Note: the PDK is modified. The flow below ran on ASAP7 with modified .lib files, in which the cells' delays, pin capacitances and power were randomly rescaled. The results are therefore not those of the original ASAP7. The other PDK files (.lef, .gds, wire RC) are unchanged.

$ cat config.mk
export PLATFORM = asap7
export DESIGN_NAME = data_mem_initiator
export DESIGN_NICKNAME = d
export VERILOG_FILES = /design/src/rtl/data_mem_initiator_pkg.sv /design/src/rtl/data_mem_initiator.sv
export SDC_FILE = /design/constraint.sdc
export NUM_CORES = 1
export LEC_CHECK = 0
export BC_NLDM_LIB_FILES = /design/modified/asap7sc7p5t_AO_RVT_FF_nldm_211120.lib /design/modified/asap7sc7p5t_INVBUF_RVT_FF_nldm_220122.lib /design/modified/asap7sc7p5t_OA_RVT_FF_nldm_211120.lib /design/modified/asap7sc7p5t_SIMPLE_RVT_FF_nldm_211120.lib /design/modified/asap7sc7p5t_SEQ_RVT_FF_nldm_220123.lib
export BUFFER_PORTS_ARGS = -buffer_cell BUFx2_ASAP7_75t_R
export CAP_MARGIN = 25
export CORE_AREA = 1 1 9.9 10.1
export CORNER = BC
export DETAILED_ROUTE_END_ITERATION = 10
export DIE_AREA = 0 0 10.9 11.1
export PLACE_DENSITY = 0.81
export SYNTH_ARGS = -nofsm -noshare
export SYNTH_HDL_FRONTEND = slang
export SYNTH_SLANG_ARGS = --single-unit
$ cat constraint.sdc
# times in ps, capacitances in fF
create_clock -name Clock -period 280 [get_ports Clock]
set_input_delay 42 -clock Clock [delete_from_list [all_inputs] [get_ports Clock]]
set_output_delay 42 -clock Clock [all_outputs]
set_load 1 [all_outputs]
$ cat src/rtl/data_mem_initiator_pkg.sv
// Shared definitions for the CPU data-memory initiator: FSM encoding and the
// default block-RAM geometry/latency.
package data_mem_initiator_pkg;

    typedef enum logic [1:0] {
        StIdle   = 2'd0,
        StRdWait = 2'd1,
        StResp   = 2'd2
    } dmem_state_e;

    localparam int unsigned DMEM_ADDR_BITS  = 12;
    localparam int unsigned DMEM_RD_LATENCY = 1;

endpackage

$ cat src/rtl/data_mem_initiator.sv
// Data-memory initiator: turns CPU load/store requests into block-RAM accesses,
// waits out the RAM read latency and returns a valid/ready response.
module data_mem_initiator
    import data_mem_initiator_pkg::*;
#(
    parameter int unsigned ADDR_BITS  = DMEM_ADDR_BITS,
    parameter int unsigned RD_LATENCY = DMEM_RD_LATENCY
) (
    input  logic        Clock,
    input  logic        Reset_n,
    input  logic        Req_Valid,
    output logic        Req_Ready,
    input  logic        Req_Write,
    input  logic [31:0] Req_Addr,
    input  logic [31:0] Req_Data,
    output logic        Rsp_Valid,
    input  logic        Rsp_Ready,
    output logic [31:0] Rsp_Data,
    output logic        Rsp_Fault,
    output logic [29:0] Mem_Addr,
    output logic        Mem_En_W,
    output logic        Mem_En_R,
    output logic [31:0] Mem_Data_W,
    input  logic [31:0] Mem_Data_R
);

    localparam logic [1:0] CntInit = 2'(RD_LATENCY - 1);

    dmem_state_e state_q, state_d;
    logic [1:0]  cnt_q, cnt_d;
    logic [31:0] data_q, data_d;
    logic        fault_q, fault_d;
    logic        accept, addr_ok;

    assign Req_Ready = Reset_n & ((state_q == StIdle) | ((state_q == StResp) & Rsp_Ready));
    assign accept    = Req_Valid & Req_Ready;
    assign addr_ok   = (Req_Addr[1:0] == 2'b00) & (Req_Addr[31:ADDR_BITS+2] == '0);

    // Memory port follows the request directly; only the enables are qualified.
    assign Mem_Addr   = 30'(Req_Addr[ADDR_BITS+1:2]);
    assign Mem_Data_W = Req_Data;
    assign Mem_En_W   = accept & addr_ok & Req_Write;
    assign Mem_En_R   = accept & addr_ok & ~Req_Write;

    assign Rsp_Valid = (state_q == StResp);
    assign Rsp_Data  = data_q;
    assign Rsp_Fault = fault_q;

    always_comb begin
        state_d = state_q;
        cnt_d   = cnt_q;
        data_d  = data_q;
        fault_d = fault_q;
        case (state_q)
            StIdle, StResp: begin
                if (accept) begin
                    data_d  = '0;
                    fault_d = ~addr_ok;
                    if (addr_ok & ~Req_Write) begin
                        state_d = StRdWait;
                        cnt_d   = CntInit;
                    end else begin
                        state_d = StResp;
                    end
                end else if ((state_q == StResp) & Rsp_Ready) begin
                    state_d = StIdle;
                    data_d  = '0;
                    fault_d = 1'b0;
                end
            end
            StRdWait: begin
                if (cnt_q == 2'd0) begin
                    data_d  = Mem_Data_R;
                    state_d = StResp;
                end else begin
                    cnt_d = cnt_q - 2'd1;
                end
            end
            default: begin
                state_d = StIdle;
            end
        endcase
    end

    always_ff @(posedge Clock or negedge Reset_n) begin
        if (!Reset_n) begin
            state_q <= StIdle;
            cnt_q   <= '0;
            data_q  <= '0;
            fault_q <= 1'b0;
        end else begin
            state_q <= state_d;
            cnt_q   <= cnt_d;
            data_q  <= data_d;
            fault_q <= fault_d;
        end
    end

endmodule

$ cat asap7_excerpts/config.mk
# From asap7/config.mk (excerpt)
# A value set with ?= is a default, which the design's own settings replace.
export DONT_USE_CELLS          = *x1p*_ASAP7* *xp*_ASAP7*
export DONT_USE_CELLS          += SDF* ICG*
export IO_PLACER_H             ?= M4
export IO_PLACER_V             ?= M5
export PLACE_DENSITY ?= 0.60
export MIN_ROUTING_LAYER       ?= M2
export MIN_CLK_ROUTING_LAYER   ?= M4
export MAX_ROUTING_LAYER       ?= M7
$ cat asap7_excerpts/tech.lef
# From asap7/lef/asap7_tech_1x_201209.lef (excerpt)
LAYER M1
  TYPE ROUTING ;
  DIRECTION VERTICAL ;
  PITCH 0.036 ;
  WIDTH 0.018 ;
END M1
LAYER M2
  TYPE ROUTING ;
  DIRECTION HORIZONTAL ;
  WIDTH 0.018 ;
  PITCH 0.045 0.036 ;
END M2
LAYER M3
  TYPE ROUTING ;
  DIRECTION VERTICAL ;
  PITCH 0.036 ;
  WIDTH 0.018 ;
END M3
LAYER M4
  TYPE ROUTING ;
  DIRECTION HORIZONTAL ;
  PITCH 0.048 ;
  WIDTH 0.024 ;
END M4
LAYER M5
  TYPE ROUTING ;
  DIRECTION VERTICAL ;
  PITCH 0.048 ;
  WIDTH 0.024 ;
END M5
LAYER M6
  TYPE ROUTING ;
  DIRECTION HORIZONTAL ;
  PITCH 0.064 ;
  WIDTH 0.032 ;
END M6
LAYER M7
  TYPE ROUTING ;
  DIRECTION VERTICAL ;
  PITCH 0.064 ;
  WIDTH 0.032 ;
  TYPE ROUTING ;
  DIRECTION VERTICAL ;
END M7
# From asap7/lef/asap7sc7p5t_28_R_1x_220121a.lef (excerpt)
SITE asap7sc7p5t
  CLASS CORE ;
  SIZE 0.054 BY 0.270 ;
END asap7sc7p5t
$ cat asap7_excerpts/setRC.tcl
# From asap7/setRC.tcl (excerpt)
# Resistance in kohm and capacitance in fF, per um of wire. Final timing uses extracted values instead.
set_layer_rc -layer M2 -resistance 4.62311E-02 -capacitance 1.84542E-01
set_layer_rc -layer M3 -resistance 3.63251E-02 -capacitance 1.53955E-01
set_layer_rc -layer M4 -resistance 2.03083E-02 -capacitance 1.89434E-01
set_layer_rc -layer M5 -resistance 1.93005E-02 -capacitance 1.71593E-01
set_layer_rc -layer M6 -resistance 1.18619E-02 -capacitance 1.76146E-01
set_layer_rc -layer M7 -resistance 1.25311E-02 -capacitance 1.47030E-01
set_wire_rc -signal -resistance 3.23151E-02 -capacitance 1.73323E-01
set_wire_rc -clock -resistance 5.13971E-02 -capacitance 1.44549E-01
$ cat asap7_excerpts/modified/cells.lib
/* Modified .lib (not the original ASAP7 values) */
/* Excerpt of the modified library that the flow read. Cells: for some kinds of gate, the type with
   the most instances after synthesis (run 1). Some cells of the worst setup path after layout (run
   1) are included. Some of that path's arcs have their delay table, with only the index points near
   the path's slews and loads. Of an arc's conditions, only those that set its delay on the path are
   kept. Further tables are examples, with their first few index points only. Units and nominal
   conditions, the same in each file, are given once. Other cells, attributes and tables are
   omitted. */
/* /design/modified/asap7sc7p5t_AO_RVT_FF_nldm_211120.lib (modified) */
library (asap7sc7p5t_AO_RVT_FF_nldm_211120) {
  delay_model : table_lookup;
  capacitive_load_unit (1,ff);
  leakage_power_unit : "1pW";
  time_unit : "1ps";
  voltage_unit : "1V";
  nom_voltage : 0.77;
  lu_table_template (delay_template_7x7_x1) {
    variable_1 : input_net_transition;
    variable_2 : total_output_net_capacitance;
  }
  cell (AO22x2_ASAP7_75t_R) {
    area : 0.1458;
    leakage_power () {
      value : 66.5771;
    }
    pin (Y) {
      direction : output;
      function : "(A1 * A2) + (B1 * B2)";
      max_capacitance : 92.16;
      timing () {
        related_pin : "A1";
        timing_sense : positive_unate;
        timing_type : combinational;
        cell_rise (delay_template_7x7_x1) {
          index_1 ("5, 10, 20");
          index_2 ("1.44, 2.88");
          values ( \
            "27.71, 32.1712", \
            "29.3404, 33.7746", \
            "32.4863, 36.9414" \
          );
        }
      }
    }
    pin (A1) {
      direction : input;
      capacitance : 0.544069;
    }
    pin (A2) {
      direction : input;
      capacitance : 0.591321;
    }
    pin (B1) {
      direction : input;
      capacitance : 0.578912;
    }
    pin (B2) {
      direction : input;
      capacitance : 0.616328;
    }
  }
}
/* /design/modified/asap7sc7p5t_INVBUF_RVT_FF_nldm_220122.lib (modified) */
library (asap7sc7p5t_INVBUF_RVT_FF_nldm_211120) {
  lu_table_template (delay_template_7x7_x1) {
    variable_1 : input_net_transition;
    variable_2 : total_output_net_capacitance;
  }
  power_lut_template (power_template_7x7_x1) {
    variable_1 : input_transition_time;
    variable_2 : total_output_net_capacitance;
  }
  cell (BUFx2_ASAP7_75t_R) {
    area : 0.0729;
    leakage_power () {
      value : 69.5829;
    }
    pin (Y) {
      direction : output;
      function : "A";
      max_capacitance : 92.16;
      internal_power () {
        related_pin : "A";
        rise_power (power_template_7x7_x1) {
          index_1 ("5, 10");
          index_2 ("1.44, 2.88, 5.76");
          values ( \
            "0.223054, 0.233233, 0.244037", \
            "0.216377, 0.225241, 0.235526" \
          );
        }
      }
    }
    pin (A) {
      direction : input;
      capacitance : 0.502027;
    }
  }
  cell (BUFx3_ASAP7_75t_R) {
    area : 0.08748;
    pin (Y) {
      direction : output;
      function : "A";
      max_capacitance : 92.16;
      timing () {
        related_pin : "A";
        timing_sense : positive_unate;
        timing_type : combinational;
        cell_fall (delay_template_7x7_x1) {
          index_1 ("20, 40, 80");
          index_2 ("1.44, 2.88");
          values ( \
            "26.4914, 29.0156", \
            "33.6873, 36.4138", \
            "43.8309, 46.7836" \
          );
        }
      }
    }
    pin (A) {
      direction : input;
      capacitance : 0.603356;
    }
  }
  cell (INVx1_ASAP7_75t_R) {
    area : 0.04374;
    leakage_power () {
      value : 16.6343;
    }
    pin (Y) {
      direction : output;
      function : "!A";
      max_capacitance : 46.08;
      timing () {
        related_pin : "A";
        timing_sense : negative_unate;
        timing_type : combinational;
        cell_rise (delay_template_7x7_x1) {
          index_1 ("5, 10, 20");
          index_2 ("0.72, 1.44");
          values ( \
            "9.52391, 13.1452", \
            "12.2342, 16.229", \
            "16.0697, 21.376" \
          );
        }
      }
    }
    pin (A) {
      direction : input;
      capacitance : 0.478601;
    }
  }
}
/* /design/modified/asap7sc7p5t_OA_RVT_FF_nldm_211120.lib (modified) */
library (asap7sc7p5t_OA_RVT_FF_nldm_211120) {
  lu_table_template (delay_template_7x7_x1) {
    variable_1 : input_net_transition;
    variable_2 : total_output_net_capacitance;
  }
  cell (OA211x2_ASAP7_75t_R) {
    area : 0.11664;
    leakage_power () {
      value : 68.1194;
    }
    pin (Y) {
      direction : output;
      function : "(A1 * B * C) + (A2 * B * C)";
      max_capacitance : 92.16;
      timing () {
        related_pin : "B";
        timing_sense : positive_unate;
        timing_type : combinational;
        when : "(A1 * A2 * C)";
        cell_fall (delay_template_7x7_x1) {
          index_1 ("20, 40, 80");
          index_2 ("1.44, 2.88, 5.76, 11.52");
          values ( \
            "42.6979, 46.7583, 53.2237, 64.1076", \
            "52.5116, 56.5265, 62.9841, 73.798", \
            "68.6432, 72.9679, 79.7414, 90.7327" \
          );
        }
      }
    }
    pin (A1) {
      direction : input;
      capacitance : 0.476226;
    }
    pin (A2) {
      direction : input;
      capacitance : 0.501969;
    }
    pin (B) {
      direction : input;
      capacitance : 0.384575;
    }
    pin (C) {
      direction : input;
      capacitance : 0.39359;
    }
  }
}
/* /design/modified/asap7sc7p5t_SIMPLE_RVT_FF_nldm_211120.lib (modified) */
library (asap7sc7p5t_SIMPLE_RVT_FF_nldm_250407) {
  lu_table_template (delay_template_7x7) {
    variable_1 : input_net_transition;
    variable_2 : total_output_net_capacitance;
  }
  power_lut_template (power_template_7x7) {
    variable_1 : input_transition_time;
    variable_2 : total_output_net_capacitance;
  }
  cell (AND4x1_ASAP7_75t_R) {
    area : 0.10206;
    cell_leakage_power : 29.816;
    leakage_power () {
      value : 29.816;
    }
    pin (Y) {
      direction : output;
      function : "(A * B * C * D)";
      max_capacitance : 46.08;
      timing () {
        related_pin : "A";
        timing_sense : positive_unate;
        timing_type : combinational;
        cell_rise (delay_template_7x7) {
          index_1 ("5, 10, 20");
          index_2 ("0.72, 1.44, 2.88");
          values ( \
            "25.1253, 28.9339, 35.3272", \
            "26.6533, 30.4602, 36.8375", \
            "30.0737, 33.8633, 40.2213" \
          );
        }
      }
    }
    pin (A) {
      direction : input;
      capacitance : 0.526072;
    }
    pin (B) {
      direction : input;
      capacitance : 0.491087;
    }
    pin (C) {
      direction : input;
      capacitance : 0.489689;
    }
    pin (D) {
      direction : input;
      capacitance : 0.504045;
    }
  }
  cell (NAND2x1_ASAP7_75t_R) {
    area : 0.08748;
    cell_leakage_power : 50.3857;
    leakage_power () {
      value : 50.3857;
    }
    pin (Y) {
      direction : output;
      function : "(!A) + (!B)";
      max_capacitance : 46.08;
    }
    pin (A) {
      direction : input;
      capacitance : 0.906343;
    }
    pin (B) {
      direction : input;
      capacitance : 0.907662;
    }
  }
  cell (NAND3x2_ASAP7_75t_R) {
    area : 0.2916;
    pin (Y) {
      direction : output;
      function : "(!A) + (!B) + (!C)";
      max_capacitance : 92.16;
      timing () {
        related_pin : "A";
        timing_sense : negative_unate;
        timing_type : combinational;
        cell_rise (delay_template_7x7) {
          index_1 ("20, 40");
          index_2 ("1.44, 2.88");
          values ( \
            "17.0074, 20.9975", \
            "22.3772, 27.5133" \
          );
        }
      }
    }
    pin (A) {
      direction : input;
      capacitance : 2.42852;
    }
    pin (B) {
      direction : input;
      capacitance : 2.36959;
    }
    pin (C) {
      direction : input;
      capacitance : 2.19853;
    }
  }
  cell (NOR2x1_ASAP7_75t_R) {
    area : 0.08748;
    cell_leakage_power : 34.4047;
    leakage_power () {
      value : 34.4047;
    }
    pin (Y) {
      direction : output;
      function : "(!A * !B)";
      max_capacitance : 46.08;
      internal_power () {
        related_pin : "B";
        rise_power (power_template_7x7) {
          index_1 ("5, 10");
          index_2 ("0.72, 1.44, 2.88");
          values ( \
            "0.378805, 0.387559, 0.3946", \
            "0.369072, 0.376332, 0.385899" \
          );
        }
      }
    }
    pin (A) {
      direction : input;
      capacitance : 1.03497;
    }
    pin (B) {
      direction : input;
      capacitance : 1.04898;
    }
  }
  cell (NOR3x2_ASAP7_75t_R) {
    area : 0.2916;
    pin (Y) {
      direction : output;
      function : "(!A * !B * !C)";
      max_capacitance : 92.16;
      timing () {
        related_pin : "A";
        timing_sense : negative_unate;
        timing_type : combinational;
        cell_fall (delay_template_7x7) {
          index_1 ("20, 40, 80");
          index_2 ("1.44, 2.88");
          values ( \
            "17.6288, 21.9723", \
            "22.1376, 27.7531", \
            "28.4331, 35.6327" \
          );
        }
      }
    }
    pin (A) {
      direction : input;
      capacitance : 2.75545;
    }
    pin (B) {
      direction : input;
      capacitance : 2.69367;
    }
    pin (C) {
      direction : input;
      capacitance : 2.50029;
    }
  }
  cell (OR4x1_ASAP7_75t_R) {
    area : 0.10206;
    cell_leakage_power : 38.9254;
    leakage_power () {
      value : 38.9254;
    }
    pin (Y) {
      direction : output;
      function : "(A) + (B) + (C) + (D)";
      max_capacitance : 46.08;
      timing () {
        related_pin : "A";
        timing_sense : positive_unate;
        timing_type : combinational;
        cell_rise (delay_template_7x7) {
          index_1 ("5, 10");
          index_2 ("0.72, 1.44, 2.88");
          values ( \
            "12.4857, 15.0636, 19.8984", \
            "14.2697, 16.8507, 21.6996" \
          );
        }
      }
    }
    pin (A) {
      direction : input;
      capacitance : 0.610945;
    }
    pin (B) {
      direction : input;
      capacitance : 0.57069;
    }
    pin (C) {
      direction : input;
      capacitance : 0.569471;
    }
    pin (D) {
      direction : input;
      capacitance : 0.586312;
    }
  }
  cell (TIEHIx1_ASAP7_75t_R) {
    area : 0.04374;
    cell_leakage_power : 0.475665;
    leakage_power () {
      value : 0.475665;
    }
    pin (H) {
      direction : output;
      function : "1";
    }
  }
}
/* /design/modified/asap7sc7p5t_SEQ_RVT_FF_nldm_220123.lib (modified) */
library (asap7sc7p5t_SEQ_RVT_FF_nldm_220123) {
  lu_table_template (delay_template_7x7) {
    variable_1 : input_net_transition;
    variable_2 : total_output_net_capacitance;
  }
  power_lut_template (passive_power_template_7x1) {
    variable_1 : input_transition_time;
  }
  cell (DFFASRHQNx1_ASAP7_75t_R) {
    area : 0.37908;
    leakage_power () {
      value : 87.7087;
    }
    pin (QN) {
      direction : output;
      function : "IQN";
      max_capacitance : 46.08;
      timing () {
        related_pin : "CLK";
        timing_sense : non_unate;
        timing_type : rising_edge;
        cell_fall (delay_template_7x7) {
          index_1 ("20, 40");
          index_2 ("0.72, 1.44");
          values ( \
            "46.1682, 50.5945", \
            "50.8578, 55.2804" \
          );
        }
      }
    }
    pin (CLK) {
      direction : input;
      capacitance : 0.427679;
      internal_power () {
        when : "(!D * !RESETN * !SETN * !QN)";
        rise_power (passive_power_template_7x1) {
          index_1 ("5, 10, 20");
          values ( \
            "0.27429, 0.270321, 0.266477" \
          );
        }
      }
    }
    pin (D) {
      direction : input;
      capacitance : 0.529915;
    }
    pin (RESETN) {
      direction : input;
      capacitance : 0.682473;
    }
    pin (SETN) {
      direction : input;
      capacitance : 0.989791;
    }
    ff (IQN,IQNN) {
      clear : "!SETN";
      clocked_on : "CLK";
      next_state : "!D";
      preset : "!RESETN";
    }
  }
}
(results with the modified .lib)
### Yosys cells after proc, flatten, opt, wreduce, memory -nomap -nowiden

Index checks and enable logic that the tools add are counted.
W data, S select, Z words.

| storage, ports and cells | value |
|---|---|
| register bits | 37 |
| input port bits | 101 |
| word-level logic and storage cells | 49 |
| output and inout bits | 99 |

| operators by class | value |
|---|---|
| equality and inequality tests | 7 |
| multiplexer cells | 15 |
| reduce and logical (&&, ||, !) cells | 11 |
| $add $sub $neg | 1 |
| bitwise logic cells | 11 |

Operator list:

| kind | count |
|---|---|
| $mux W32 | 3 |
| $pmux W32 S2 | 1 |
| $logic_not A18 Y1 | 1 |
| $mux W2 | 7 |
| $and A1 B1 Y1 | 8 |
| $ne A2 B2 Y1 const B | 4 |
| $pmux W2 S2 | 2 |
| $logic_not A2 Y1 | 3 |
| $reduce_and A2 Y1 | 2 |
| $reduce_and A4 Y1 | 1 |
| $reduce_bool A2 Y1 | 2 |
| $ne A3 B3 Y1 const B | 1 |
| $reduce_and A3 Y1 | 1 |
| $eq A2 B1 Y1 const B | 1 |
| $eq A2 B2 Y1 const B | 1 |
| $mux W1 | 2 |
| $not A1 Y1 | 2 |
| $reduce_or A2 Y1 | 1 |
| $sub A2 B1 Y2 const B | 1 |
| $or A1 B1 Y1 | 1 |

### Logic depth before layout (Yosys ltp)

Gate-level depths: netlist (run 1).

| logic depth | value |
|---|---|
| depth in word-level cells | 7 |
| gate-level depth with buffers | 7 |

### Worst setup path after synthesis (run 1)

OpenSTA, ideal clock, no wires.

| timing | value |
|---|---|
| path kind | reg2reg |
| start | register state_q[0] |
| end | register data_q[0] (netlist: Rsp_Data[0]) |
| slack | 34.3 ps |
| arrival | 228.6 ps |
| stages on the path, launching flop included | 7 |
| data required time | 262.9 ps |
| cells stage by stage | DFFASRHQNx1 > INVx2 > AND4x1 > BUFx2 > BUFx6f > BUFx2 > AO22x2 |

| on the way | value |
|---|---|
| word-level cells in the longest chain between the ends | 7 |

RTL lines:

| element | line | source |
|---|---|---|
| start, declared | data_mem_initiator.sv:29 | `dmem_state_e state_q, state_d;` |
| start signal, assigned | data_mem_initiator.sv:87 | `state_q <= StIdle;` |
| start signal, assigned | data_mem_initiator.sv:92 | `state_q <= state_d;` |
| $eq A2 B2 Y1 | data_mem_initiator.sv:35, data_mem_initiator.sv:54, data_mem_initiator.sv:65 |  |
| $and A1 B1 Y1 | data_mem_initiator.sv:35, data_mem_initiator.sv:65 |  |
| $or A1 B1 Y1 | data_mem_initiator.sv:35 | `assign Req_Ready = Reset_n & ((state_q == StIdle) \| ((state_q == StResp) & Rsp_Ready));` |
| $and A1 B1 Y1 | data_mem_initiator.sv:35 |  |
| $and A1 B1 Y1 | data_mem_initiator.sv:36 | `assign accept = Req_Valid & Req_Ready;` |
| $ne A3 B3 Y1 (no line) or $mux W32 (tied branches) | - |  |
| $reduce_and A3 Y1 (no line) or $pmux W32 S2 (tied branches) | - |  |
| end signal, assigned | data_mem_initiator.sv:94 | `data_q <= data_d;` |
| end, declared | data_mem_initiator.sv:31 | `logic [31:0] data_q, data_d;` |

Parallel ways exist; a longest one is shown, timed or not.
A chain may end at the register's enable or synchronous reset.

### Final worst setup path (run 1)

| timing | value |
|---|---|
| start | register state_q[0] |
| end | output port Mem_En_R |

| on the way | value |
|---|---|
| word-level cells in the longest chain between the ends | 7 |

RTL lines:

| element | line | source |
|---|---|---|
| $eq A2 B2 Y1 | data_mem_initiator.sv:35 |  |
| $and A1 B1 Y1 | data_mem_initiator.sv:35 |  |
| $or A1 B1 Y1 (*) | data_mem_initiator.sv:35 |  |
| $and A1 B1 Y1 (*) | data_mem_initiator.sv:35 |  |
| $and A1 B1 Y1 (*) | data_mem_initiator.sv:36 |  |
| $and A1 B1 Y1 (*) (2 in a row) | data_mem_initiator.sv:43 | `assign Mem_En_R = accept & addr_ok & ~Req_Write;` |
| end, declared | data_mem_initiator.sv:22 | `output logic Mem_En_R,` |

Every way passes the cells marked *; elsewhere a longest branch is shown, timed or not.

### Cells and area after synthesis (run 1), for the excerpt's cell types

Cells by type:

| cell | count | area of all instances (um^2) |
|---|---|---|
| BUFx2 | 68 | 4.957 |
| DFFASRHQNx1 | 37 | 14.026 |
| INVx1 | 36 | 1.575 |
| NOR2x1 | 33 | 2.887 |
| AO22x2 | 18 | 2.624 |
| OR4x1 | 6 | 0.612 |
| OA211x2 | 2 | 0.233 |
| AND4x1 | 2 | 0.204 |
| BUFx3 | 2 | 0.175 |
| NAND2x1 | 2 | 0.175 |
| NAND3x2 | 1 | 0.292 |
| NOR3x2 | 1 | 0.292 |
| TIEHIx1 | 1 | 0.044 |
| types not in the excerpt (12) | 33 | 3.835 |
| total | 242 | 31.930 |

### Worst setup path after layout (run 1), arc by arc

Extracted parasitics: loads include the wires, and delays are computed at the effective capacitance, not at the whole load.

| start of the path | value |
|---|---|
| path kind | reg2out |
| launch clock arrival | 57.7 ps |

Arcs:

| cell | arc | edges | input wire delay (ps) | input slew (ps) | load capacitance (fF) | arc delay (ps) | output arrival (ps) |
|---|---|---|---|---|---|---|---|
| DFFASRHQNx1 | CLK -> QN | rise -> fall | 0.0 | 32.2 | 1.35 | 52.9 | 110.6 |
| OA211x2 | B -> Y | fall -> fall | 0.1 | 20.8 | 3.18 | 47.7 | 158.4 |
| NAND3x2 | A -> Y | fall -> rise | 0.3 | 22.2 | 2.78 | 21.4 | 180.1 |
| NOR3x2 | A -> Y | rise -> fall | 0.2 | 31.8 | 1.56 | 20.7 | 200.9 |
| BUFx3 | A -> Y | fall -> fall | 0.1 | 32.7 | 1.32 | 30.8 | 231.8 |

| at the end point | value |
|---|---|
| arrival | 232.0 ps |
| data required time | 238.0 ps |
| slack | 6.0 ps |

(results with the modified .lib)
==> results.sh, run 1 <==
export IMPL_place_gp_congestion=0.528
export IMPL_finalMaxSlewViolations=0
export IMPL_finalHoldViolations=0
export IMPL_crit_arrival_ps=232
export IMPL_clk_latency_ps=58
export IMPL_routed_wl_m4_um=106
export IMPL_ff2ff_path_depth=6
export IMPL_p_clk_frac=0.326
export IMPL_ant_nets=0
export IMPL_syn_area_um2=31.9
export IMPL_maxCapViolCount=0
export IMPL_power_switching_uw=90.3
export IMPL_final_layout_size_suffix_gt1_frac=0.414
export IMPL_drc_errors=0
export IMPL_die_y_um=11.1
export IMPL_grt_overflow=0
export IMPL_clk_pin_slew_ps=32
export IMPL_hold_path_class="in2reg"
export IMPL_root_buffer="BUFx2"
export IMPL_dr_pass1_iters=3
export IMPL_std_cell_rows=33
export IMPL_vias_per_cell=5.55
export IMPL_worstPathRequired_ps=238
export IMPL_cts_tree="done"
export IMPL_rsz0062_at_grt="true"
export IMPL_worst_slew_pin_slew_ps=69.5
export IMPL_io_pins=200
export IMPL_drt_iter0_markers=39
export IMPL_wl_m2_um=190
export IMPL_power_density_nw_per_um2=6190
export IMPL_place_port_buffers=93
export IMPL_clockBufferDepth=2
export IMPL_p_int_uw=151
export IMPL_grt_pass1_wl_mm=1.01
export IMPL_cts_buffers=5
export IMPL_ff2ff_setup_slack_ps=8
export IMPL_wl_um=625
export IMPL_power_frac_comb=0.271
export IMPL_die_area_um2=121
export IMPL_grt_util_all_layers=0.0639
export IMPL_clock_sinks=37
export IMPL_max_slew_margin=0.783
export IMPL_diodes=0
export IMPL_place_area_um2=38.1
export IMPL_finalSetupTns_ps=0
export IMPL_cts_hold_buf=0
export IMPL_synth_seq_cells=37
export IMPL_area_growth_pct=22.4
export IMPL_peakVddDrop_mv=2.35
export IMPL_skew_ps=4.04
export IMPL_power_frac_seq=0.403
export IMPL_synth_top_area_share=0.439
export IMPL_wl_per_cell_um=1.57
export IMPL_nets=433
export IMPL_final_cell_area_um2=39.1
export IMPL_dp_hpwl_um=506
export IMPL_criticalPathCategory="reg2out"
export IMPL_synth_cell_type_count=25
export IMPL_fin_crit_ps=274
export IMPL_core_area_um2=78.9
export IMPL_status="finished, final reports clean"
export IMPL_die_w_um=10.9
export IMPL_vias=2205
export IMPL_grt_max_degree=25
export IMPL_initial_core_util=0.405
export IMPL_worstSetupStartpointType="flop"
export IMPL_post_route_period_util=0.979
export IMPL_setup_viol=0
export IMPL_yosysTopAreaCell="DFFASRHQNx1"
export IMPL_synth_cells=242
export IMPL_wl_m3_um=271
export IMPL_netSwitchingFraction=0.373
export IMPL_yosysWarnings=1
export IMPL_p_leak_uw=0.0115
export IMPL_clock_fmax_mhz=3650
export IMPL_hold_path_depth=2
export IMPL_synthTopCellsByArea="DFFASRHQNx1 (44%), BUFx2 (16%), NOR2x1 (9.0%)"
export IMPL_grt_pass1_vias=2272
export IMPL_whs_ps=6.92
export IMPL_cts_max_level=2
export IMPL_crit_path_end_kind="primary output"
export IMPL_yosysSeqAreaShare=0.439
export IMPL_crit_fanout=2
export IMPL_avgSynthCellArea_um2=0.132
[state kept, by name (all words and copies together), names as in the netlist]
register   count
Rsp_Data      32
Rsp_Fault      1
cnt_q          2
state_q        2
[repair_timing]
| item | CTS | global route |
|---|---|---|
| setup buffers | 4 | 0 |
| gates resized for setup | 1 | 2 |
| endpoints found under the setup margin | 1 | 5 |
| pin swaps | 3 | 1 |
[Yosys cell counts, drive strengths merged]
library cell,number
OAI21,1
TIEHI,1
OR5,1
AO22,32
AOI211,1
AND2,2
NOR3,1
OR3,1
TIELO,1
OA211,2
AO32,1
BUF,74
INV,37
NAND2,2
NAND3,1
DFFASRHQN,37
OR4,6
NOR2,33
AO21,5
AND3,1
AND4,2
[worst paths after layout]
kind / startpoint / endpoint
max: state_q[0] / Mem_En_R
min reg2reg: cnt_q[1] / cnt_q[1]
min in group asynchronous: Reset_n / state_q[1]
min: Mem_Data_R[15] / Rsp_Data[15]
max reg2reg: state_q[0] / Rsp_Data[25]
max in group asynchronous: Reset_n / Rsp_Data[8]
[critical path, cell delays in order, from the launching register on]
cell and delay, ps:
DFFASRHQNx1 53, OA211x2 48, NAND3x2 21, NOR3x2 21, BUFx3 31
[kinds of logic after synthesis]
family,share of synthesized area
buf+inv,0.230
simple gates,0.154
compound gates,0.174
other cells,0.00274
flops,0.439
[placed cells by master (no fill, tap or decap)]
cell | synthesis | final
AO22x2 | 18 | 18
AND3x1 | 1 | 1
AO21x1 | 5 | 5
TIELOx1 | 1 | 18
TIEHIx1 | 1 | 37
BUFx12f | 0 | 1
AO22x1 | 14 | 14
BUFx6f | 4 | 3
OAI21x1 | 1 | 1
INVx2 | 1 | 1
AOI211x1 | 1 | 1
NAND3x2 | 1 | 1
OR5x1 | 1 | 1
NAND2x1 | 2 | 1
NAND2x2 | 0 | 1
BUFx2 | 68 | 97
AND4x2 | 0 | 1
NOR3x2 | 1 | 1
OA211x2 | 2 | 2
BUFx3 | 2 | 8
OR3x1 | 1 | 1
AND4x1 | 2 | 1
AO32x1 | 1 | 1
INVx3 | 0 | 1
NOR2x1 | 33 | 33
DFFASRHQNx1 | 37 | 37
AND2x2 | 2 | 2
INVx1 | 36 | 36
OR4x1 | 6 | 6
[power by group through the flow]
stage,sequential [uW],clock (uW),combinational [uW]
after floorplan,102,0,51.0
after global placement,102,0,59.6
after detailed placement,102,0,60.2
after CTS,97.4,82.4,65.0
after global routing,97.6,87.3,69.5
final,97.5,78.8,65.5
[cell type report]
cell class	instances	area, um^2
multi-input combinational	92	10.5
clock buffer	5	0.365
fill	430	39.8
tap	66	1.92
clock inverter	1	0.0729
timing repair buffer	104	8.11
sequential	37	14.0
inverter	37	1.63
tie	55	2.41
[metal layers]
layer / GRT usage / vias to the layer above / part of all wire
M1: - / 835 / -
M2: 0.108 / 1051 / 0.30
M3: 0.123 / 174 / 0.43
M4: 0.0473 / 129 / 0.17
M5: 0.0355 / 16 / 0.086
M6: 0.00522 / 0 / 0.0048
M7: 0 / - / 0
[metrics by stage]
step / setup slack, ps / utilization / cells / power, uW
global route: -2.70 / 0.495 / 397 / 254
detailed placement: 16.1 / 0.483 / 387 / 162
finish: 6.00 / 0.495 / 397 / 242
CTS: 3.60 / 0.493 / 397 / 245
global placement: 16.4 / 0.483 / 387 / 161
floorplan: 34.3 / - / 295 / 153
No activity file was read; power rests on OpenSTA's default activity.
==> run 2, diff against run 1 <==
--- a/config.mk
+++ b/config.mk
@@ -8,11 +8,11 @@
 export BC_NLDM_LIB_FILES = /design/modified/asap7sc7p5t_AO_RVT_FF_nldm_211120.lib /design/modified/asap7sc7p5t_INVBUF_RVT_FF_nldm_220122.lib /design/modified/asap7sc7p5t_OA_RVT_FF_nldm_211120.lib /design/modified/asap7sc7p5t_SIMPLE_RVT_FF_nldm_211120.lib /design/modified/asap7sc7p5t_SEQ_RVT_FF_nldm_220123.lib
 export BUFFER_PORTS_ARGS = -buffer_cell BUFx2_ASAP7_75t_R
 export CAP_MARGIN = 25
-export CORE_AREA = 1 1 9.9 10.1
+export CORE_AREA = 1 1 9.6 9.8
 export CORNER = BC
 export DETAILED_ROUTE_END_ITERATION = 10
-export DIE_AREA = 0 0 10.9 11.1
-export PLACE_DENSITY = 0.81
+export DIE_AREA = 0 0 10.6 10.8
+export PLACE_DENSITY = 0.95
 export SYNTH_ARGS = -nofsm -noshare
 export SYNTH_HDL_FRONTEND = slang
 export SYNTH_SLANG_ARGS = --single-unit
==> constraint.sdc (replaced) <==
# times in ps, capacitances in fF
create_clock -name Clock -period 350 [get_ports Clock]
set_input_delay 52.5 -clock Clock [delete_from_list [all_inputs] [get_ports Clock]]
set_output_delay 52.5 -clock Clock [all_outputs]
set_load 1 [all_outputs]
(results with the modified .lib)
==> run 2 against run 1 <==
Critical path depth unchanged. First-iteration DRC count fell by 15%. Sequential cell count stayed put. Non-clock buffer count down 6. Combinational power down 29%. Register-to-register slack improved by 59 ps. Power down 17%. Via count rose by 1.0%. Setup slack better by 3.2 ps. Sequential power is 19% lower. Critical path type unchanged. Largest power group unchanged.
==> results.sh, run 2 (synthesis gave the netlist of run 1 again) <==
export IMPL_status="finished, final reports clean"
export IMPL_std_cell_rows=32
export IMPL_place_gp_congestion=0.529
export IMPL_busiest_layer="M3"
export IMPL_dp_hpwl_um=536
export IMPL_clock_sinks=37
export IMPL_layout_common_cells="BUFx2 (98), DFFASRHQNx1 (37), TIEHIx1 (37), INVx1 (37), NOR2x1 (33)"
export IMPL_ff2ff_setup_slack_ps=68
export IMPL_clockBufferDepth=2
export IMPL_clock_fmax_mhz=2930
export IMPL_post_cts_setup_buffer_count=0
export IMPL_largest_register_ff_count=32
export IMPL_cts_max_level=2
export IMPL_grt_max_degree=31
export IMPL_die_w_um=10.6
export IMPL_place_port_buffers=93
export IMPL_power_frac_comb=0.232
export IMPL_die_y_um=10.8
export IMPL_max_slew_margin=0.746
export IMPL_worst_slew_pin_slew_ps=81.3
export IMPL_peakVddDrop_mv=2.01
export IMPL_criticalPathCategory="reg2out"
export IMPL_cts_tree="done"
export IMPL_final_layout_size_suffix_gt1_frac=0.399
export IMPL_fin_crit_ps=341
export IMPL_post_route_period_util=0.974
export IMPL_crit_arrival_ps=288
export IMPL_nets=427
export IMPL_p_leak_uw=0.0108
export IMPL_die_area_um2=114
export IMPL_area_growth_pct=20.2
export IMPL_hold_path_class="in2reg"
export IMPL_grt_use_m4=0.0585
export IMPL_grtUsagem3=0.119
export IMPL_core_area_um2=73.7
export IMPL_power_frac_seq=0.393
export IMPL_cts_hold_buf=0
export IMPL_wl_um=646
export IMPL_skew_ps=4.49
export IMPL_io_pins=200
export IMPL_final_common_cell="BUFx2"
export IMPL_setup_viol=0
export IMPL_power_density_nw_per_um2=5250
export IMPL_p_clk_frac=0.375
export IMPL_cts_resized=0
export IMPL_wl_per_cell_um=1.66
export IMPL_crit_fanout=6
export IMPL_finalMaxSlewViolations=0
export IMPL_ant_nets=0
export IMPL_grt_pass1_vias=2200
export IMPL_maxCapViolCount=0
export IMPL_crit_path_end_kind="primary output"
export IMPL_finalHoldViolations=0
export IMPL_vias=2227
export IMPL_root_buffer="BUFx2"
export IMPL_finalSetupTns_ps=0
export IMPL_dr_pass1_iters=3
export IMPL_dp_cells=383
export IMPL_m2_usage=0.118
export IMPL_rsz0062_at_grt="false"
export IMPL_drc_errors=0
export IMPL_netSwitchingFraction=0.355
export IMPL_cts_buffers=5
export IMPL_p_int_uw=130
export IMPL_clk_latency_ps=58
export IMPL_power_switching_uw=71.6
export IMPL_worstSetupStartpointType="flop"
export IMPL_grt_util_all_layers=0.0671
export IMPL_worstPathRequired_ps=298
export IMPL_initial_core_util=0.433
export IMPL_clk_pin_slew_ps=35
export IMPL_vias_per_cell=5.71
export IMPL_grt_overflow=0
export IMPL_diodes=0
export IMPL_final_util=0.521
export IMPL_grt_pass1_wl_um=984
export IMPL_drt_iter0_markers=33
export IMPL_instances_no_fill=390
[run 2: cell types whose count changed in the layout (fill, tap and decap cells not counted)]
cell,previous run,this run
BUFx3,8,2
BUFx2,97,98
BUFx8,0,1
NAND2x1,1,2
INVx1,36,37
BUFx12f,1,0
INVx3,1,0
NAND2x2,1,0
[run 2: path summary, 6_finish.rpt]
path | end | startpoint | depth (start not counted)
max | Mem_En_R | state_q[0] | 4
min | Rsp_Data[29] | Mem_Data_R[29] | 2
max reg2reg | Rsp_Data[3] | state_q[0] | 5
min reg2reg | cnt_q[1] | cnt_q[1] | 1
max in group asynchronous | Rsp_Data[26] | Reset_n | 2
min in group asynchronous | Rsp_Data[2] | Reset_n | 2
[run 2: area by class of cell]
type / instances / area, um^2
tie cells: 55 / 2.41
fillers: 390 / 35.3
clock buffers: 6 / 0.539
multi-input cells: 92 / 10.5
inverters: 37 / 1.63
repair buffers: 98 / 7.39
well taps: 64 / 1.87
flip-flops and latches: 37 / 14.0
clock inverters: 1 / 0.0437
[run 2: routing by layer]
metal / routed length [um] / up-vias
M7: 0 / -
M6: 2 / 0
M5: 70 / 14
M4: 119 / 109
M3: 259 / 183
M2: 194 / 1097
M1: - / 824
[run 2: worst max-delay path, stage by stage (launching register included)]
cell and delay [ps]:
DFFASRHQNx1 66, OA211x2 63, NAND3x2 30, NOR3x2 34, BUFx2 35
[run 2: stage by stage]
step	worst slack (ps)	total power (uW)	cell area [um^2]	hold WS [ps]
after global routing	0.0677	211	38.4	11.8
after global placement	66.7	128	37.8	53.7
after floorplan	104	122	34.2	33.4
final	9.22	201	38.4	15.8
after detailed placement	60.4	128	37.8	54.9
after CTS	8.11	203	38.4	15.5
[run 2: power groups by stage]
| stage | Sequential (uW) | Combinational, uW | Clock, uW |
|---|---|---|---|
| 3_5_place_dp | 81.6 | 46.8 | 0 |
| 5_1_grt | 79.4 | 49.8 | 81.4 |
| 2_1_floorplan | 81.3 | 40.8 | 0 |
| 3_3_place_gp | 81.6 | 46.2 | 0 |
| 6_report | 79.1 | 46.8 | 75.6 |
| 4_1_cts | 79.1 | 46.8 | 77.3 |
==> run 3, diff against run 2 <==
--- a/config.mk
+++ b/config.mk
@@ -8,11 +8,12 @@
 export BC_NLDM_LIB_FILES = /design/modified/asap7sc7p5t_AO_RVT_FF_nldm_211120.lib /design/modified/asap7sc7p5t_INVBUF_RVT_FF_nldm_220122.lib /design/modified/asap7sc7p5t_OA_RVT_FF_nldm_211120.lib /design/modified/asap7sc7p5t_SIMPLE_RVT_FF_nldm_211120.lib /design/modified/asap7sc7p5t_SEQ_RVT_FF_nldm_220123.lib
 export BUFFER_PORTS_ARGS = -buffer_cell BUFx2_ASAP7_75t_R
 export CAP_MARGIN = 25
-export CORE_AREA = 1 1 9.6 9.8
+export CORE_AREA = 1 1 10.1 10.3
 export CORNER = BC
 export DETAILED_ROUTE_END_ITERATION = 10
-export DIE_AREA = 0 0 10.6 10.8
-export PLACE_DENSITY = 0.95
+export DIE_AREA = 0 0 11.1 11.3
+export PLACE_DENSITY = 0.89
+export SLEW_MARGIN = 20
 export SYNTH_ARGS = -nofsm -noshare
 export SYNTH_HDL_FRONTEND = slang
 export SYNTH_SLANG_ARGS = --single-unit
(results with the modified .lib)
==> run 3 against run 2 <==
Die area rose by 9.6%. Utilization fell by 5.6 points. Sequential cell count did not move. Clock-buffer cell count did not move. Sequential power barely moved. Setup slack improved by 6.9 ps. Critical path type unchanged. Largest cell class unchanged. Highest routed layer unchanged.
==> results.sh, run 3 (synthesis gave the netlist of run 1 again) <==
export IMPL_grt_pass1_wl_mm=1.02
export IMPL_finalSetupTns_ps=0
export IMPL_routed_wl_m4_um=94
export IMPL_vias=2229
export IMPL_diodes=0
export IMPL_dp_hpwl_um=510
export IMPL_post_route_period_util=0.954
export IMPL_status="finished, final reports clean"
export IMPL_cts_max_level=2
export IMPL_die_y_um=11.3
export IMPL_dp_slack_ps=63.9
export IMPL_die_area_um2=125
export IMPL_crit_path_start="state_q[0]"
export IMPL_clk_pin_slew_ps=42
export IMPL_cts_buffers=5
export IMPL_wl_m3_um=275
export IMPL_root_buffer="BUFx2"
export IMPL_initial_core_util=0.383
export IMPL_setup_viol=0
export IMPL_wl_per_cell_um=1.61
export IMPL_finalMaxSlewViolations=0
export IMPL_grt_util_all_layers=0.0623
export IMPL_clockBufferDepth=2
export IMPL_final_common_cell="BUFx2"
export IMPL_drc_errors=0
export IMPL_hold_path_class="in2reg"
export IMPL_power_density_nw_per_um2=5880
export IMPL_core_area_um2=83.3
export IMPL_finalHoldViolations=0
export IMPL_place_port_buffers=93
export IMPL_cts_resized=0
export IMPL_rr_endpoint="Rsp_Data[23]"
export IMPL_endpoint="Mem_En_R"
export IMPL_wl_um=636
export IMPL_worst_slew_pin_slew_ps=133
export IMPL_top_layer_used="M6"
export IMPL_crit_path_end_kind="primary output"
export IMPL_cts_tree="done"
export IMPL_max_slew_margin=0.583
export IMPL_postLayoutSetupSlackWorst_ps=16.2
export IMPL_dr_pass1_iters=2
export IMPL_nets=428
export IMPL_drt_iter0_markers=33
export IMPL_crit_arrival_ps=281
export IMPL_final_layout_size_suffix_gt1_frac=0.405
export IMPL_vias_per_cell=5.63
export IMPL_crit_fanout=5
export IMPL_r2r_start="state_q[0]"
export IMPL_rsz0062_at_grt="false"
export IMPL_grt_max_degree=38
export IMPL_ff2ff_setup_slack_ps=49
export IMPL_clock_fmax_mhz=3000
export IMPL_place_gp_congestion=0.553
export IMPL_worstSetupStartpointType="flop"
export IMPL_ant_nets=0
export IMPL_maxCapViolCount=0
export IMPL_p_leak_uw=0.0110
export IMPL_skew_ps=5.02
export IMPL_peakVddDrop_mv=1.97
export IMPL_wl_m2_um=201
export IMPL_layout_common_cells="BUFx2 (98), DFFASRHQNx1 (37), TIEHIx1 (37), INVx1 (36), NOR2x1 (33)"
export IMPL_die_w_um=11.1
export IMPL_criticalPathCategory="reg2out"
export IMPL_grt_overflow=0
export IMPL_io_pins=200
export IMPL_area_growth_pct=21.3
export IMPL_std_cell_rows=34
export IMPL_clock_sinks=37
export IMPL_largest_register_ff_count=32
export IMPL_fin_crit_ps=334
export IMPL_worstPathRequired_ps=298
export IMPL_grt_pass1_vias=2287
export IMPL_final_util=0.465
export IMPL_clk_latency_ps=61
export IMPL_ff2ff_path_depth=6
run 3: worst max-delay path, stage by stage, from the launching register on:
cell and delay [ps]:
DFFASRHQNx1 61, OA211x2 58, NAND3x2 30, NOR3x2 35, BUFx2 35
run 3: layer usage:
layer | vias to the layer above | global-route usage
M1 | 828 | -
M6 | 0 | 0.00610
M4 | 121 | 0.0420
M3 | 177 | 0.116
M7 | - | 0
M2 | 1081 | 0.118
M5 | 22 | 0.0304
run 3: area by class of cell:
cell class	instances	area [um^2]
fill	432	44.6
sequential	37	14.0
multi-input combinational	92	10.5
timing repair buffer	99	7.30
tie	55	2.41
tap	68	1.98
inverter	37	1.63
clock buffer	6	0.685
clock inverter	2	0.204
run 3: worst min-delay path by stage:
stage	from	cells after the start	endpoint	slack (ps)
detailed placement	cnt_q[1]	1	cnt_q[1]	54
global placement	cnt_q[1]	1	cnt_q[1]	54
floorplan	Reset_n	0	Rsp_Data[0]	33
CTS	Mem_Data_R[7]	2	Rsp_Data[7]	9
global route	Mem_Data_R[8]	2	Rsp_Data[8]	5
finish	Mem_Data_R[7]	2	Rsp_Data[7]	11
run 3: what timing repair did:
action,CTS,global route
setup buffers,0,1
setup endpoints to repair,0,1
hold buffers,0,0
run 3: report_power, final:
part / internal, uW / leakage [uW] / switching [uW]
clock: 48.8 / 0.000518 / 52.9
sequential: 77.2 / 0.00173 / 2.05
combinational: 20.3 / 0.00872 / 26.3
total: 146 / 0.0110 / 81.3
run 3: stage by stage:
| step | std cells | power [uW] | hold slack [ps] | area [um^2] |
|---|---|---|---|---|
| finish | 396 | 228 | 11.2 | 38.7 |
| global route | 396 | 239 | 5.25 | 38.7 |
| global placement | 387 | 128 | 53.8 | 37.7 |
| detailed placement | 387 | 128 | 53.9 | 37.7 |
| CTS | 395 | 230 | 8.63 | 38.6 |
| floorplan | 295 | 122 | 33.4 | 34.2 |
